## config.mk

```make
export PLATFORM = asap7
export DESIGN_NAME = pipe_gen
export DESIGN_NICKNAME = d
export VERILOG_FILES = /design/src/rtl/pipe_gen.sv
export SDC_FILE = /design/constraint.sdc
export NUM_CORES = 1
export LEC_CHECK = 0
export ABC_AREA = 1
export BUFFER_PORTS_ARGS = -buffer_cell BUFx2_ASAP7_75t_R
export CELL_PAD_IN_SITES_DETAIL_PLACEMENT = 0
export CELL_PAD_IN_SITES_GLOBAL_PLACEMENT = 1
export CORE_MARGIN = 1
export CORE_UTILIZATION = 50
export CORNER = BC
export CTS_CLUSTER_SIZE = 8
export DETAILED_ROUTE_END_ITERATION = 10
export HOLD_SLACK_MARGIN = 15.0
export PLACE_DENSITY_LB_ADDON = 0.1
export SLEW_MARGIN = 10
export SYNTH_ARGS = -nofsm -noshare
export SYNTH_HDL_FRONTEND = slang
export SYNTH_SLANG_ARGS = --single-unit
```

## constraint.sdc

```tcl
# times in ps, capacitances in fF
create_clock -name clk -period 410 [get_ports clk]
set_input_delay 41 -clock clk [delete_from_list [all_inputs] [get_ports clk]]
set_output_delay 41 -clock clk [all_outputs]
set_load 2 [all_outputs]
```

## src/rtl/pipe_gen.sv

```systemverilog
// Scrolling pipe-field generator: shifts an 8x8 field one column per tick, spawning LFSR-placed pipes.
// Latency: one cycle from an enable tick to the updated green_array/spawned/gap_top.
// Backpressure: none; halt freezes the field until clear; enable held high gives one tick per clock.
//
// Ports:
//   clk, reset (async, active-low)   - clock and reset
//   enable                           - scroll tick
//   halt                             - game over, freezes the field
//   clear                            - synchronous restart back to IDLE
//   green_array[row][col]            - pipe field; column 6 feeds the score stage
//   spawned                          - pulse the cycle after a pipe enters column 0
//   gap_top                          - lowest gap row of the most recent pipe
module pipe_gen #(
  parameter int         GAP_H     = 3,
  parameter int         SPACING   = 4,
  parameter logic [7:0] LFSR_SEED = 8'hA5
) (
  input  logic            clk,
  input  logic            reset,
  input  logic            enable,
  input  logic            halt,
  input  logic            clear,
  output logic [7:0][7:0] green_array,
  output logic            spawned,
  output logic [2:0]      gap_top
);

  typedef enum logic [1:0] {IDLE, RUN, FROZEN} state_t;

  // Highest legal gap_top, and the fold-back amount for raw values above it.
  localparam logic [2:0] GAP_MAX  = 3'(8 - GAP_H);
  localparam logic [2:0] GAP_WRAP = 3'(9 - GAP_H);
  localparam logic [3:0] SP_LAST  = 4'(SPACING - 1);

  state_t      state, state_nxt;
  logic        tick;
  logic [3:0]  sp;
  logic [7:0]  lfsr;
  logic [7:0]  lfsr_nxt;
  logic [2:0]  raw;
  logic [2:0]  gap_new;
  logic [7:0]  pipe_col;
  logic [7:0]  new_col;
  logic        spawn_now;

  // Control: clear beats halt beats enable. The IDLE->RUN enable is itself a tick.
  always_comb begin
    state_nxt = state;
    tick      = 1'b0;
    if (clear) begin
      state_nxt = IDLE;
    end else begin
      case (state)
        IDLE: begin
          if (enable && !halt) begin
            state_nxt = RUN;
            tick      = 1'b1;
          end
        end
        RUN: begin
          if (halt) begin
            state_nxt = FROZEN;
          end else if (enable) begin
            tick = 1'b1;
          end
        end
        FROZEN: begin
          state_nxt = FROZEN;
        end
        default: begin
          state_nxt = IDLE;
        end
      endcase
    end
  end

  // Gap placement from the low LFSR bits, folded so the gap stays inside rows 0..7.
  always_comb begin
    raw      = lfsr[2:0];
    gap_new  = (raw <= GAP_MAX) ? raw : (raw - GAP_WRAP);
    lfsr_nxt = {lfsr[6:0], lfsr[7] ^ lfsr[5] ^ lfsr[4] ^ lfsr[3]};
    pipe_col = 8'hFF;
    for (int r = 0; r < 8; r++) begin
      if ((4'(r) >= {1'b0, gap_new}) && (4'(r) < ({1'b0, gap_new} + 4'(GAP_H)))) begin
        pipe_col[r] = 1'b0;
      end
    end
    spawn_now = (sp == 4'd0);
    new_col   = spawn_now ? pipe_col : 8'h00;
  end

  always_ff @(posedge clk or negedge reset) begin
    if (!reset) begin
      state       <= IDLE;
      green_array <= '0;
      sp          <= 4'd0;
      lfsr        <= LFSR_SEED;
      spawned     <= 1'b0;
      gap_top     <= 3'd0;
    end else begin
      state <= state_nxt;
      if (clear) begin
        green_array <= '0;
        sp          <= 4'd0;
        lfsr        <= LFSR_SEED;
        spawned     <= 1'b0;
        gap_top     <= 3'd0;
      end else begin
        spawned <= 1'b0;
        if (tick) begin
          // Bit c of each row is column c: shift toward column 7, new content into column 0.
          for (int r = 0; r < 8; r++) begin
            green_array[r] <= {green_array[r][6:0], new_col[r]};
          end
          sp <= (sp == SP_LAST) ? 4'd0 : sp + 4'd1;
          if (spawn_now) begin
            spawned <= 1'b1;
            gap_top <= gap_new;
            // Advanced only after its current value has placed this pipe.
            lfsr    <= lfsr_nxt;
          end
        end
      end
    end
  end

endmodule

```

==> results of run 1 <==
routing by layer:
layer | GRT usage (%) | wire length (µm) | vias to the layer above
M7 | 0 | 0 | -
M6 | 0 | 0 | 0
M5 | 3.33 | 45 | 0
M4 | 2.39 | 70 | 54
M3 | 15.2 | 429 | 145
M2 | 15.8 | 321 | 1837
M1 | - | - | 1243
critical path, cell delays in order (launching register included):
cell and delay (ps):
DFFASRHQNx1 57, INVx2 11, NOR2x1 12, NAND2x2 56, NAND2x2 11, BUFx6f 26
OAI22x1 27
area by class of cell:
cell class	instances	area, µm²
Clock inverter	1	0.0875
Multi-Input combinational cell	141	17.3
Inverter	83	3.69
Tap cell	74	2.16
Fill cell	584	37.8
Timing Repair Buffer	77	5.72
Tie cell	81	3.54
Sequential cell	81	30.7
Clock buffer	13	1.43
final timing paths:
kind | startpoint | to | slack (ps)
worst min-delay path | halt | state[1]$_DFFE_PN0P_ | 20
worst max register to register | state[1]$_DFFE_PN0P_ | green_array[24]$_DFFE_PN0P_ | 141
min in group asynchronous | reset | state[1]$_DFFE_PN0P_ | 30
worst max-delay path | state[1]$_DFFE_PN0P_ | green_array[24]$_DFFE_PN0P_ | 141
worst min register to register | green_array[40]$_DFFE_PN0P_ | green_array[41]$_DFFE_PN0P_ | 36
max in group asynchronous | reset | green_array[61]$_DFFE_PN0P_ | 283
flip-flops by register name, summed over array words and instances (netlist names):
name / count
lfsr: 7
spawned: 1
sp: 4
gap_top: 3
green_array: 64
state: 2
metrics by stage:
step           power [µW]  hold WS (ps)  cells
3_5_place_dp          331          37.8    535
4_1_cts               508          18.0    551
2_1_floorplan         311          15.2    400
6_report              505          20.0    551
3_3_place_gp          330          37.5    535
5_1_grt               523          16.6    551
kinds of logic after synthesis:
logic type | after synthesis | share of synthesized area (%)
flip-flops | 81 | 58.0
other | 1 | 0.0826
AO/OA/AOI/OAI | 87 | 22.3
AND/OR/NAND/NOR | 51 | 9.50
buffers and inverters | 97 | 9.25
XOR/XNOR | 3 | 0.908
placed cells by master (no fill, tap or decap), types with 2 or more instances in the layout:
| cell | Yosys | routed |
|---|---|---|
| BUFx3 | 7 | 2 |
| NOR2x1 | 20 | 20 |
| INVx1 | 80 | 80 |
| XOR2x2 | 3 | 3 |
| NAND3x1 | 3 | 3 |
| AND2x2 | 4 | 4 |
| OAI21x1 | 15 | 15 |
| AOI21x1 | 2 | 2 |
| OA21x2 | 2 | 2 |
| NAND2x1 | 17 | 17 |
| INVx2 | 2 | 2 |
| BUFx2 | 5 | 84 |
| TIEHIx1 | 1 | 81 |
| NOR2x2 | 2 | 2 |
| BUFx12 | 0 | 3 |
| OAI22x1 | 63 | 63 |
| AO21x1 | 5 | 5 |
| NAND2x2 | 4 | 4 |
| DFFASRHQNx1 | 81 | 81 |
report_power, final:
group / leakage (µW) / internal, µW / total, µW / switching (µW)
Combinational: 0.0154 / 37.2 / 115 / 77.7
Clock: 0.00119 / 83.3 / 180 / 96.6
Sequential: 0.00824 / 193 / 210 / 16.7
Total: 0.0248 / 314 / 505 / 191
==> flow_metrics.py, run 1 <==
metrics = {
    "setup_path": {
        "path_class": "flip-flop to flip-flop",
        "reg2reg_depth": 6,
        "startpoint_type": "flip-flop",
        "cp.arrival_ps": 301,
        "critPathMaxFanout": 63,
        "required_ps": 442,
        "cp-end-kind": "flip-flop",
    },
    "grt": {
        "grt_util_all_layers_pct": 7.45,
        "overflow": 0,
        "grt_first_pass_wirelength_mm": 1.47,
        "grt_pass1_vias": 3291,
        "grt_max_degree": 64,
    },
    "logic_synthesis": {
        "yosys-top-cells-area": "DFFASRHQNx1 58%, OAI22x1 17%, INVx1 6.6%",
        "synthFlopType": "DFFASRHQNx1",
        "ys_seq_area_share_pct": 58.0,
        "ys_ff_latch": 81,
        "syn_area_per_cell_um2": 0.166,
        "synth_area_um2": 53.0,
        "synth_largest_area_cell": "DFFASRHQNx1",
        "synth_commonest_cells": "81 x DFFASRHQNx1, 80 x INVx1, 63 x OAI22x1, 20 x NOR2x1, 17 x NAND2x1",
        "ys_types": 21,
        "netlist.area_leader.share_pct": 58.0,
        "yosys.cell_count.top_type": "DFFASRHQNx1",
        "synth-warning-count": 1,
        "synth_cells": 320,
        "synthArstFlopShare_pct": 100,
    },
    "cts": {
        "cts_setup_buffers": 0,
        "clockRootBuffer": "BUFx2",
        "cts_tree": "built",
        "path_clk_slew_ps": 26,
        "htree_levels": 3,
        "cts_resized": 0,
        "numCtsBuffers": 9,
        "cts_max_path_buffers": 2,
        "cts.sinks": 81,
        "cts_hold_buf": 2,
        "clk_latency_ps": 47,
    },
    "placement": {
        "place_congestion": 0.509,
        "dp_hpwl_um": 632,
        "dp_slack_ps": 169,
        "placed_area_um2": 63.0,
        "io_buffers": 72,
    },
    "drt": {
        "ant_nets": 0,
        "wl_um": 866,
        "viasPerCell": 5.95,
        "first_pass_iters": 4,
        "vias": 3279,
        "dr.first_iter.drc_count": 70,
        "drc": 0,
        "routedWlPerCell_um": 1.57,
    },
    "finish": {
        "fin_util_pct": 63.1,
        "area_growth_pct": 22.0,
        "n_antenna_cell": 0,
        "drive_gt1_share_pct": 23.1,
        "nets": 479,
        "postLayoutCellArea_um2": 64.6,
    },
    "power_and_ir_drop": {
        "powerDensity_nw_per_um2": 7810,
        "p_leak_uw": 0.0248,
        "ir_drop_mv": 2.51,
    },
    "timing": {
        "max_slew.worst_pin.slew_ps": 202,
        "setup_viol": 0,
        "timing.fmax_ghz": 3.72,
        "drv_slew": 0,
        "min_period_over_period_pct": 65.6,
        "hold_viol_final": 0,
        "rsz0062_at_grt": "false",
        "layout_setup_ws_ps": 141,
        "slew_headroom_pct": 36.7,
        "tns_ps": 0,
        "fin_crit_ps": 269,
        "finClkSkew_ps": 4.60,
    },
    "floorplanning": {
        "placementRows": 37,
        "coreArea_um2": 102,
        "fp.dieH_um": 12.3,
        "die_area_um2": 151,
        "die_w_um": 12.3,
        "io_pins": 73,
        "start_util_pct": 51.7,
    },
    "worst_hold_path": {
        "holdCritPathClass": "input port to flip-flop",
        "holdPathStages": 4,
    },
    "status": {
        "outcome": "complete, no violations",
    },
    "run": {
        "drv_cap": 0,
    },
}
No activity file was read; power rests on OpenSTA's default activity.
==> run 2, diff against run 1 <==
--- a/config.mk
+++ b/config.mk
@@ -10,7 +10,7 @@
 export CELL_PAD_IN_SITES_DETAIL_PLACEMENT = 0
 export CELL_PAD_IN_SITES_GLOBAL_PLACEMENT = 1
 export CORE_MARGIN = 1
-export CORE_UTILIZATION = 50
+export CORE_UTILIZATION = 42
 export CORNER = BC
 export CTS_CLUSTER_SIZE = 8
 export DETAILED_ROUTE_END_ITERATION = 10
==> constraint.sdc (replaced) <==
# times in ps, capacitances in fF
create_clock -name clk -period 235 [get_ports clk]
set_input_delay 23.5 -clock clk [delete_from_list [all_inputs] [get_ports clk]]
set_output_delay 23.5 -clock clk [all_outputs]
set_load 2 [all_outputs]
==> run 2 against run 1 <==
Compared with the run above: clock-buffer cell count is 2 higher; critical path depth fell by 1; clock skew is 2.1 ps lower; flip-flop and latch count stayed put; hold slack lost 4.0 ps; non-clock buffer count increased by 16; critical endpoint is now green_array[17]$_DFFE_PN0P_; largest cell class unchanged; highest routed layer unchanged.
==> flow_metrics.py, run 2 (same netlist as run 1, synthesis figures left out) <==
metrics = {
    "run": {
        "drv_cap": 0,
    },
    "worst_hold_path": {
        "holdPathStages": 5,
        "min_from": "halt",
        "min_to": "state[1]$_DFFE_PN0P_",
        "holdCritPathClass": "input port to flip-flop",
    },
    "setup_path": {
        "critPathMaxFanout": 45,
        "r2r-start": "state[1]$_DFFE_PN0P_",
        "cp-end-kind": "flip-flop",
        "cp.arrival_ps": 226,
        "path_class": "flip-flop to flip-flop",
        "reg2reg_slack_ps": 40,
        "reg2reg_depth": 5,
        "worstReg2RegEnd": "green_array[17]$_DFFE_PN0P_",
        "required_ps": 266,
        "startpoint_type": "flip-flop",
    },
    "cts": {
        "clk_latency_ps": 46,
        "cts_tree": "built",
        "cts_max_path_buffers": 2,
        "cts.sinks": 81,
        "numCtsBuffers": 9,
        "cts_resized": 0,
        "cts_setup_buffers": 0,
        "htree_levels": 3,
        "path_clk_slew_ps": 17,
        "clockRootBuffer": "BUFx4",
    },
    "grt": {
        "grt_first_pass_wirelength_mm": 1.57,
        "grt_max_degree": 46,
        "overflow": 0,
        "grt_util_all_layers_pct": 6.84,
        "grt_pass1_vias": 3223,
    },
    "placement": {
        "dp_hpwl_um": 684,
        "placed_area_um2": 63.8,
        "place_congestion": 0.502,
        "dp.cells": 548,
        "dp_slack_ps": 55.9,
        "io_buffers": 72,
    },
    "drt": {
        "routedWlPerCell_um": 1.64,
        "vias": 3358,
        "wl_m4_um": 61,
        "dr.first_iter.drc_count": 77,
        "ant_nets": 0,
        "maxUsedRoutingLayer": "M5",
        "drc": 0,
        "dr_wl_m3_um": 465,
        "wl_um": 945,
        "viasPerCell": 5.82,
        "first_pass_iters": 3,
        "wl_m2_um": 387,
    },
    "finish": {
        "layout_commonest_cell": "BUFx2",
        "reg.largest.list": "green_array (64), lfsr (7), sp (4)",
        "nets": 495,
        "postLayoutCellArea_um2": 66.5,
        "fillCellCount": 680,
        "fin_cells": 577,
        "drive_gt1_share_pct": 25.9,
        "largest_reg_flops": 64,
        "largest-register": "green_array",
        "most-common-layout-cells": "89 x BUFx2, 81 x DFFASRHQNx1, 81 x TIEHIx1",
        "n_antenna_cell": 0,
        "area_growth_pct": 25.5,
    },
    "floorplanning": {
        "start_util_pct": 42.8,
        "coreArea_um2": 124,
        "fp.dieH_um": 13.2,
        "die_area_um2": 175,
        "io_pins": 73,
        "die_w_um": 13.2,
        "placementRows": 41,
    },
    "power_and_ir_drop": {
        "ir_drop_mv": 5.74,
        "p_leak_uw": 0.0261,
        "powerDensity_nw_per_um2": 13800,
    },
    "timing": {
        "finClkSkew_ps": 2.51,
        "layout_setup_ws_ps": 40.3,
        "rsz0062_at_grt": "false",
        "min_period_over_period_pct": 82.8,
        "max_slew.worst_pin.slew_ps": 121,
        "hold_viol_final": 0,
        "setup_viol": 0,
        "tns_ps": 0,
        "drv_slew": 0,
        "fin_crit_ps": 195,
        "slew_headroom_pct": 62.3,
        "timing.fmax_ghz": 5.14,
    },
    "status": {
        "outcome": "complete, no violations",
    },
}
[run 2: cell count changes in the layout (fill, tap and decap cells not counted)]
cell / previous run / this run
BUFx2: 84 / 89
BUFx6f: 1 / 3
BUFx3: 2 / 5
BUFx12: 3 / 2
BUFx4: 0 / 9
[run 2: repair_timing]
action                     CTS  global route
hold buffers                13             0
setup endpoints to repair    0             0
hold endpoints to repair    29             0
[run 2: report_power, final]
group | internal, µW | leakage, µW | switching [µW]
Sequential | 338 | 0.00824 | 29.0
Clock | 173 | 0.00138 | 170
Combinational | 70.7 | 0.0165 | 139
[run 2: worst max-delay path by stage]
stage / cells after the start / end / slack (ps) / start
2_1_floorplan: 6 / green_array[49]$_DFFE_PN0P_ / 71 / state[1]$_DFFE_PN0P_
6_report: 5 / green_array[17]$_DFFE_PN0P_ / 40 / state[1]$_DFFE_PN0P_
4_1_cts: 6 / sp[0]$_DFFE_PN0P_ / 54 / state[1]$_DFFE_PN0P_
5_1_grt: 5 / green_array[28]$_DFFE_PN0P_ / 43 / state[1]$_DFFE_PN0P_
3_3_place_gp: 5 / lfsr[0]$_DFFE_PN1P_ / 59 / sp[0]$_DFFE_PN0P_
3_5_place_dp: 5 / green_array[28]$_DFFE_PN0P_ / 56 / state[1]$_DFFE_PN0P_
[run 2: critical path, cell delays in order, from the launching register on]
cell and delay (ps):
DFFASRHQNx1 55, INVx2 10, NOR2x1 12, NAND2x2 16, BUFx6f 28, OAI22x1 27
[run 2: layout make-up]
class | count | area [µm²] | area share, %
Clock buffer | 15 | 1.68 | 2.52
Clock inverter | 1 | 0.0875 | 0.132
Inverter | 83 | 3.69 | 5.55
Tie cell | 81 | 3.54 | 5.33
Timing Repair Buffer | 93 | 7.07 | 10.6
Sequential cell | 81 | 30.7 | 46.2
Tap cell | 82 | 2.39 | 3.60
Multi-Input combinational cell | 141 | 17.3 | 26.1
[run 2: per-layer routing]
layer	track usage, %	up-vias
M1	-	1277
M6	0	0
M2	16.1	1882
M5	2.49	0
M7	0	-
M4	2.18	49
M3	13.1	150
[run 2: per-stage QoR]
| step | hold slack (ps) | utilization [%] | power [µW] |
|---|---|---|---|
| after floorplan | -2.29 | - | 542 |
| after global placement | 37.5 | 51.5 | 582 |
| after detailed placement | 37.7 | 51.5 | 583 |
| after CTS | 15.3 | 53.7 | 928 |
| after global routing | 16.1 | 53.7 | 954 |
| final | 16.0 | 53.7 | 920 |
==> run 3, diff against run 2 <==
--- a/config.mk
+++ b/config.mk
@@ -5,12 +5,12 @@
 export SDC_FILE = /design/constraint.sdc
 export NUM_CORES = 1
 export LEC_CHECK = 0
-export ABC_AREA = 1
+export ABC_AREA = 0
 export BUFFER_PORTS_ARGS = -buffer_cell BUFx2_ASAP7_75t_R
 export CELL_PAD_IN_SITES_DETAIL_PLACEMENT = 0
 export CELL_PAD_IN_SITES_GLOBAL_PLACEMENT = 1
 export CORE_MARGIN = 1
-export CORE_UTILIZATION = 42
+export CORE_UTILIZATION = 41
 export CORNER = BC
 export CTS_CLUSTER_SIZE = 8
 export DETAILED_ROUTE_END_ITERATION = 10
==> constraint.sdc (replaced) <==
# times in ps, capacitances in fF
create_clock -name clk -period 170 [get_ports clk]
set_input_delay 17 -clock clk [delete_from_list [all_inputs] [get_ports clk]]
set_output_delay 17 -clock clk [all_outputs]
set_load 2 [all_outputs]
==> run 3 against run 2 <==
Compared with the run above: clock skew increased by 0.86 ps; clock-buffer cell count decreased by 1; core utilization decreased by 0.95 points; hold slack improved by 2.3 ps; maximum frequency increased by 18%; combinational power decreased by 19%; cell count increased by 8.7%; non-clock buffer count increased by 9; via count increased by 13%; design area increased by 4.0%; global-route usage increased by 0.57 points.
==> flow_metrics.py, run 3 <==
metrics = {
    "status": {
        "outcome": "complete, no violations",
    },
    "placement": {
        "place_congestion": 0.517,
        "dp_hpwl_um": 730,
        "dp.cells": 602,
        "io_buffers": 72,
    },
    "cts": {
        "cts_max_path_buffers": 2,
        "htree_levels": 3,
        "cts_tree": "built",
        "numCtsBuffers": 9,
        "clk_latency_ps": 48,
        "clockRootBuffer": "BUFx4",
        "cts.sinks": 81,
        "path_clk_slew_ps": 19,
    },
    "drt": {
        "wl_mm": 1.06,
        "first_pass_iters": 3,
        "wl_m2_um": 412,
        "ant_nets": 0,
        "routedWlPerCell_um": 1.68,
        "viasPerCell": 6.07,
        "dr_wl_m3_um": 514,
        "dr.first_iter.drc_count": 120,
        "drc": 0,
        "wl_m4_um": 81,
        "vias": 3806,
    },
    "grt": {
        "gr-usage-m3_pct": 14.2,
        "grt_pass1_vias": 3576,
        "use_m2_pct": 16.8,
        "overflow": 0,
        "busiest_layer": "M2",
        "grt_max_degree": 44,
        "grt_first_pass_wirelength_mm": 1.73,
        "grt_util_m4_pct": 2.26,
        "grt_util_all_layers_pct": 7.41,
    },
    "logic_synthesis": {
        "synth-warning-count": 1,
        "synth_commonest_cells": "81 x DFFASRHQNx1, 79 x INVx1, 70 x OR3x1, 62 x OAI21x1, 20 x BUFx2",
        "synthArstFlopShare_pct": 100,
        "syn_area_per_cell_um2": 0.149,
        "yosys.cell_count.top_type": "DFFASRHQNx1",
        "synth_largest_area_cell": "DFFASRHQNx1",
        "synth_cells": 371,
        "yosys-top-cells-area": "DFFASRHQNx1 56%, OAI21x1 13%, OR3x1 11%",
        "ys_types": 27,
        "synth_area_um2": 55.1,
        "netlist.area_leader.share_pct": 55.7,
        "synthFlopType": "DFFASRHQNx1",
        "ys_ff_latch": 81,
        "ys_seq_area_share_pct": 55.7,
    },
    "timing": {
        "setup_viol": 0,
        "min_period_over_period_pct": 97.2,
        "slew_headroom_pct": 73.0,
        "fin_crit_ps": 165,
        "hold_viol_final": 0,
        "max_slew.worst_pin.slew_ps": 86.5,
        "finClkSkew_ps": 3.36,
        "drv_slew": 0,
        "holdWs_ps": 18.4,
        "timing.fmax_ghz": 6.05,
    },
    "finish": {
        "nets": 544,
        "fin_cells": 627,
        "largest-register": "green_array",
        "area_growth_pct": 25.5,
        "most-common-layout-cells": "82 x BUFx2, 81 x DFFASRHQNx1, 81 x TIEHIx1",
        "reg.largest.list": "green_array (64), lfsr (7), sp (4)",
        "largest_reg_flops": 64,
        "layout_commonest_cell": "BUFx2",
        "n_antenna_cell": 0,
        "drive_gt1_share_pct": 26.3,
    },
    "power_and_ir_drop": {
        "ir_drop_mv": 5.18,
        "clockPowerShare_pct": 44.6,
        "netSwitchingPower_uw": 359,
        "p_int_uw": 768,
        "powerDensity_nw_per_um2": 16300,
        "seqPwrFrac_pct": 40.3,
        "p_leak_uw": 0.0318,
        "switching_share_pct": 31.8,
        "comb_power_share_pct": 15.2,
    },
    "floorplanning": {
        "die_w_um": 13.6,
        "die_area_um2": 185,
        "placementRows": 42,
        "start_util_pct": 42.1,
        "io_pins": 73,
        "coreArea_um2": 131,
        "fp.dieH_um": 13.6,
    },
    "setup_path": {
        "cp.arrival_ps": 199,
        "path_class": "flip-flop to flip-flop",
        "required_ps": 203,
        "critPathMaxFanout": 35,
        "startpoint_type": "flip-flop",
        "cp-end-kind": "flip-flop",
    },
    "run": {
        "drv_cap": 0,
    },
    "worst_hold_path": {
        "holdCritPathClass": "input port to async pin",
    },
}
run 3: cell types whose count changed in the layout (fill, tap and decap cells not counted), sizes merged, moves of 7 or more:
cell and delta:
BUF +8, NAND2 -16, NOR2 -19, OA21 +7, OAI21 +47, OAI22 -63
OR3 +70
run 3: final timing paths:
kind	cells past startpoint	slack, ps	start	endpoint
min in group clk	5	19	clear	sp[3]$_DFFE_PN0P_
max in group asynchronous	5	88	reset	lfsr[5]$_DFFE_PN1P_
worst max-delay path	4	5	state[1]$_DFFE_PN0P_	green_array[23]$_DFFE_PN0P_
worst max register to register	4	5	state[1]$_DFFE_PN0P_	green_array[23]$_DFFE_PN0P_
worst min register to register	1	38	green_array[28]$_DFFE_PN0P_	green_array[29]$_DFFE_PN0P_
worst min-delay path	5	18	reset	gap_top[0]$_DFFE_PN0P_
run 3: cell families after synthesis:
group | synth area share [%]
other | 0.0794
DFF | 55.7
AOI/OAI and AO/OA | 18.4
buffers and inverters | 10.1
xor gates and xnor gates | 1.16
and+or+nand+nor | 14.6
run 3: routing by layer:
metal | vias to the layer above | share of wire (%)
M5 | 0 | 4.5
M2 | 2118 | 39
M3 | 185 | 49
M1 | 1450 | -
M7 | - | 0
M6 | 0 | 0
M4 | 53 | 7.7
run 3: worst max-delay path, stage by stage, from the launching register on:
cell and delay (ps):
DFFASRHQNx1 50, INVx1 12, OR4x2 38, BUFx10 28, OAI21x1 14
run 3: power groups by stage:
stage	Sequential, µW	Clock (µW)	Combinational, µW
after CTS	455	511	169
after floorplan	466	0	122
after detailed placement	467	0	165
after global placement	467	0	164
final	454	502	171
after global routing	454	533	181
run 3: layout make-up:
cell class	instances	area [µm²]
repair buffers	102	8.21
well taps	84	2.45
clock buffers	14	1.81
fillers	754	61.9
multi-input cells	183	18.8
inverters	81	3.57
tie cells	81	3.54
flip-flops and latches	81	30.7
clock inverters	1	0.0729
run 3: what timing repair did:
action | CTS | global route
resized for setup | 0 | 1
setup endpoints to repair | 0 | 14
hold buffers | 9 | 0
setup buffers | 0 | 1
hold endpoints to repair | 32 | 0
run 3: metrics by stage:
stage / util (%) / total power, µW / TNS (ps) / setup slack, ps / instance area (µm²)
6_report: 52.8 / 1130 / 0 / 4.72 / 69.2
5_1_grt: 52.8 / 1170 / -18.0 / -2.21 / 69.2
4_1_cts: 52.7 / 1140 / 0 / 4.32 / 69.0
3_5_place_dp: 50.7 / 632 / 0 / 9.08 / 66.5
3_3_place_gp: 50.7 / 631 / 0 / 9.72 / 66.5
2_1_floorplan: - / 587 / -16.4 / -4.72 / 58.7
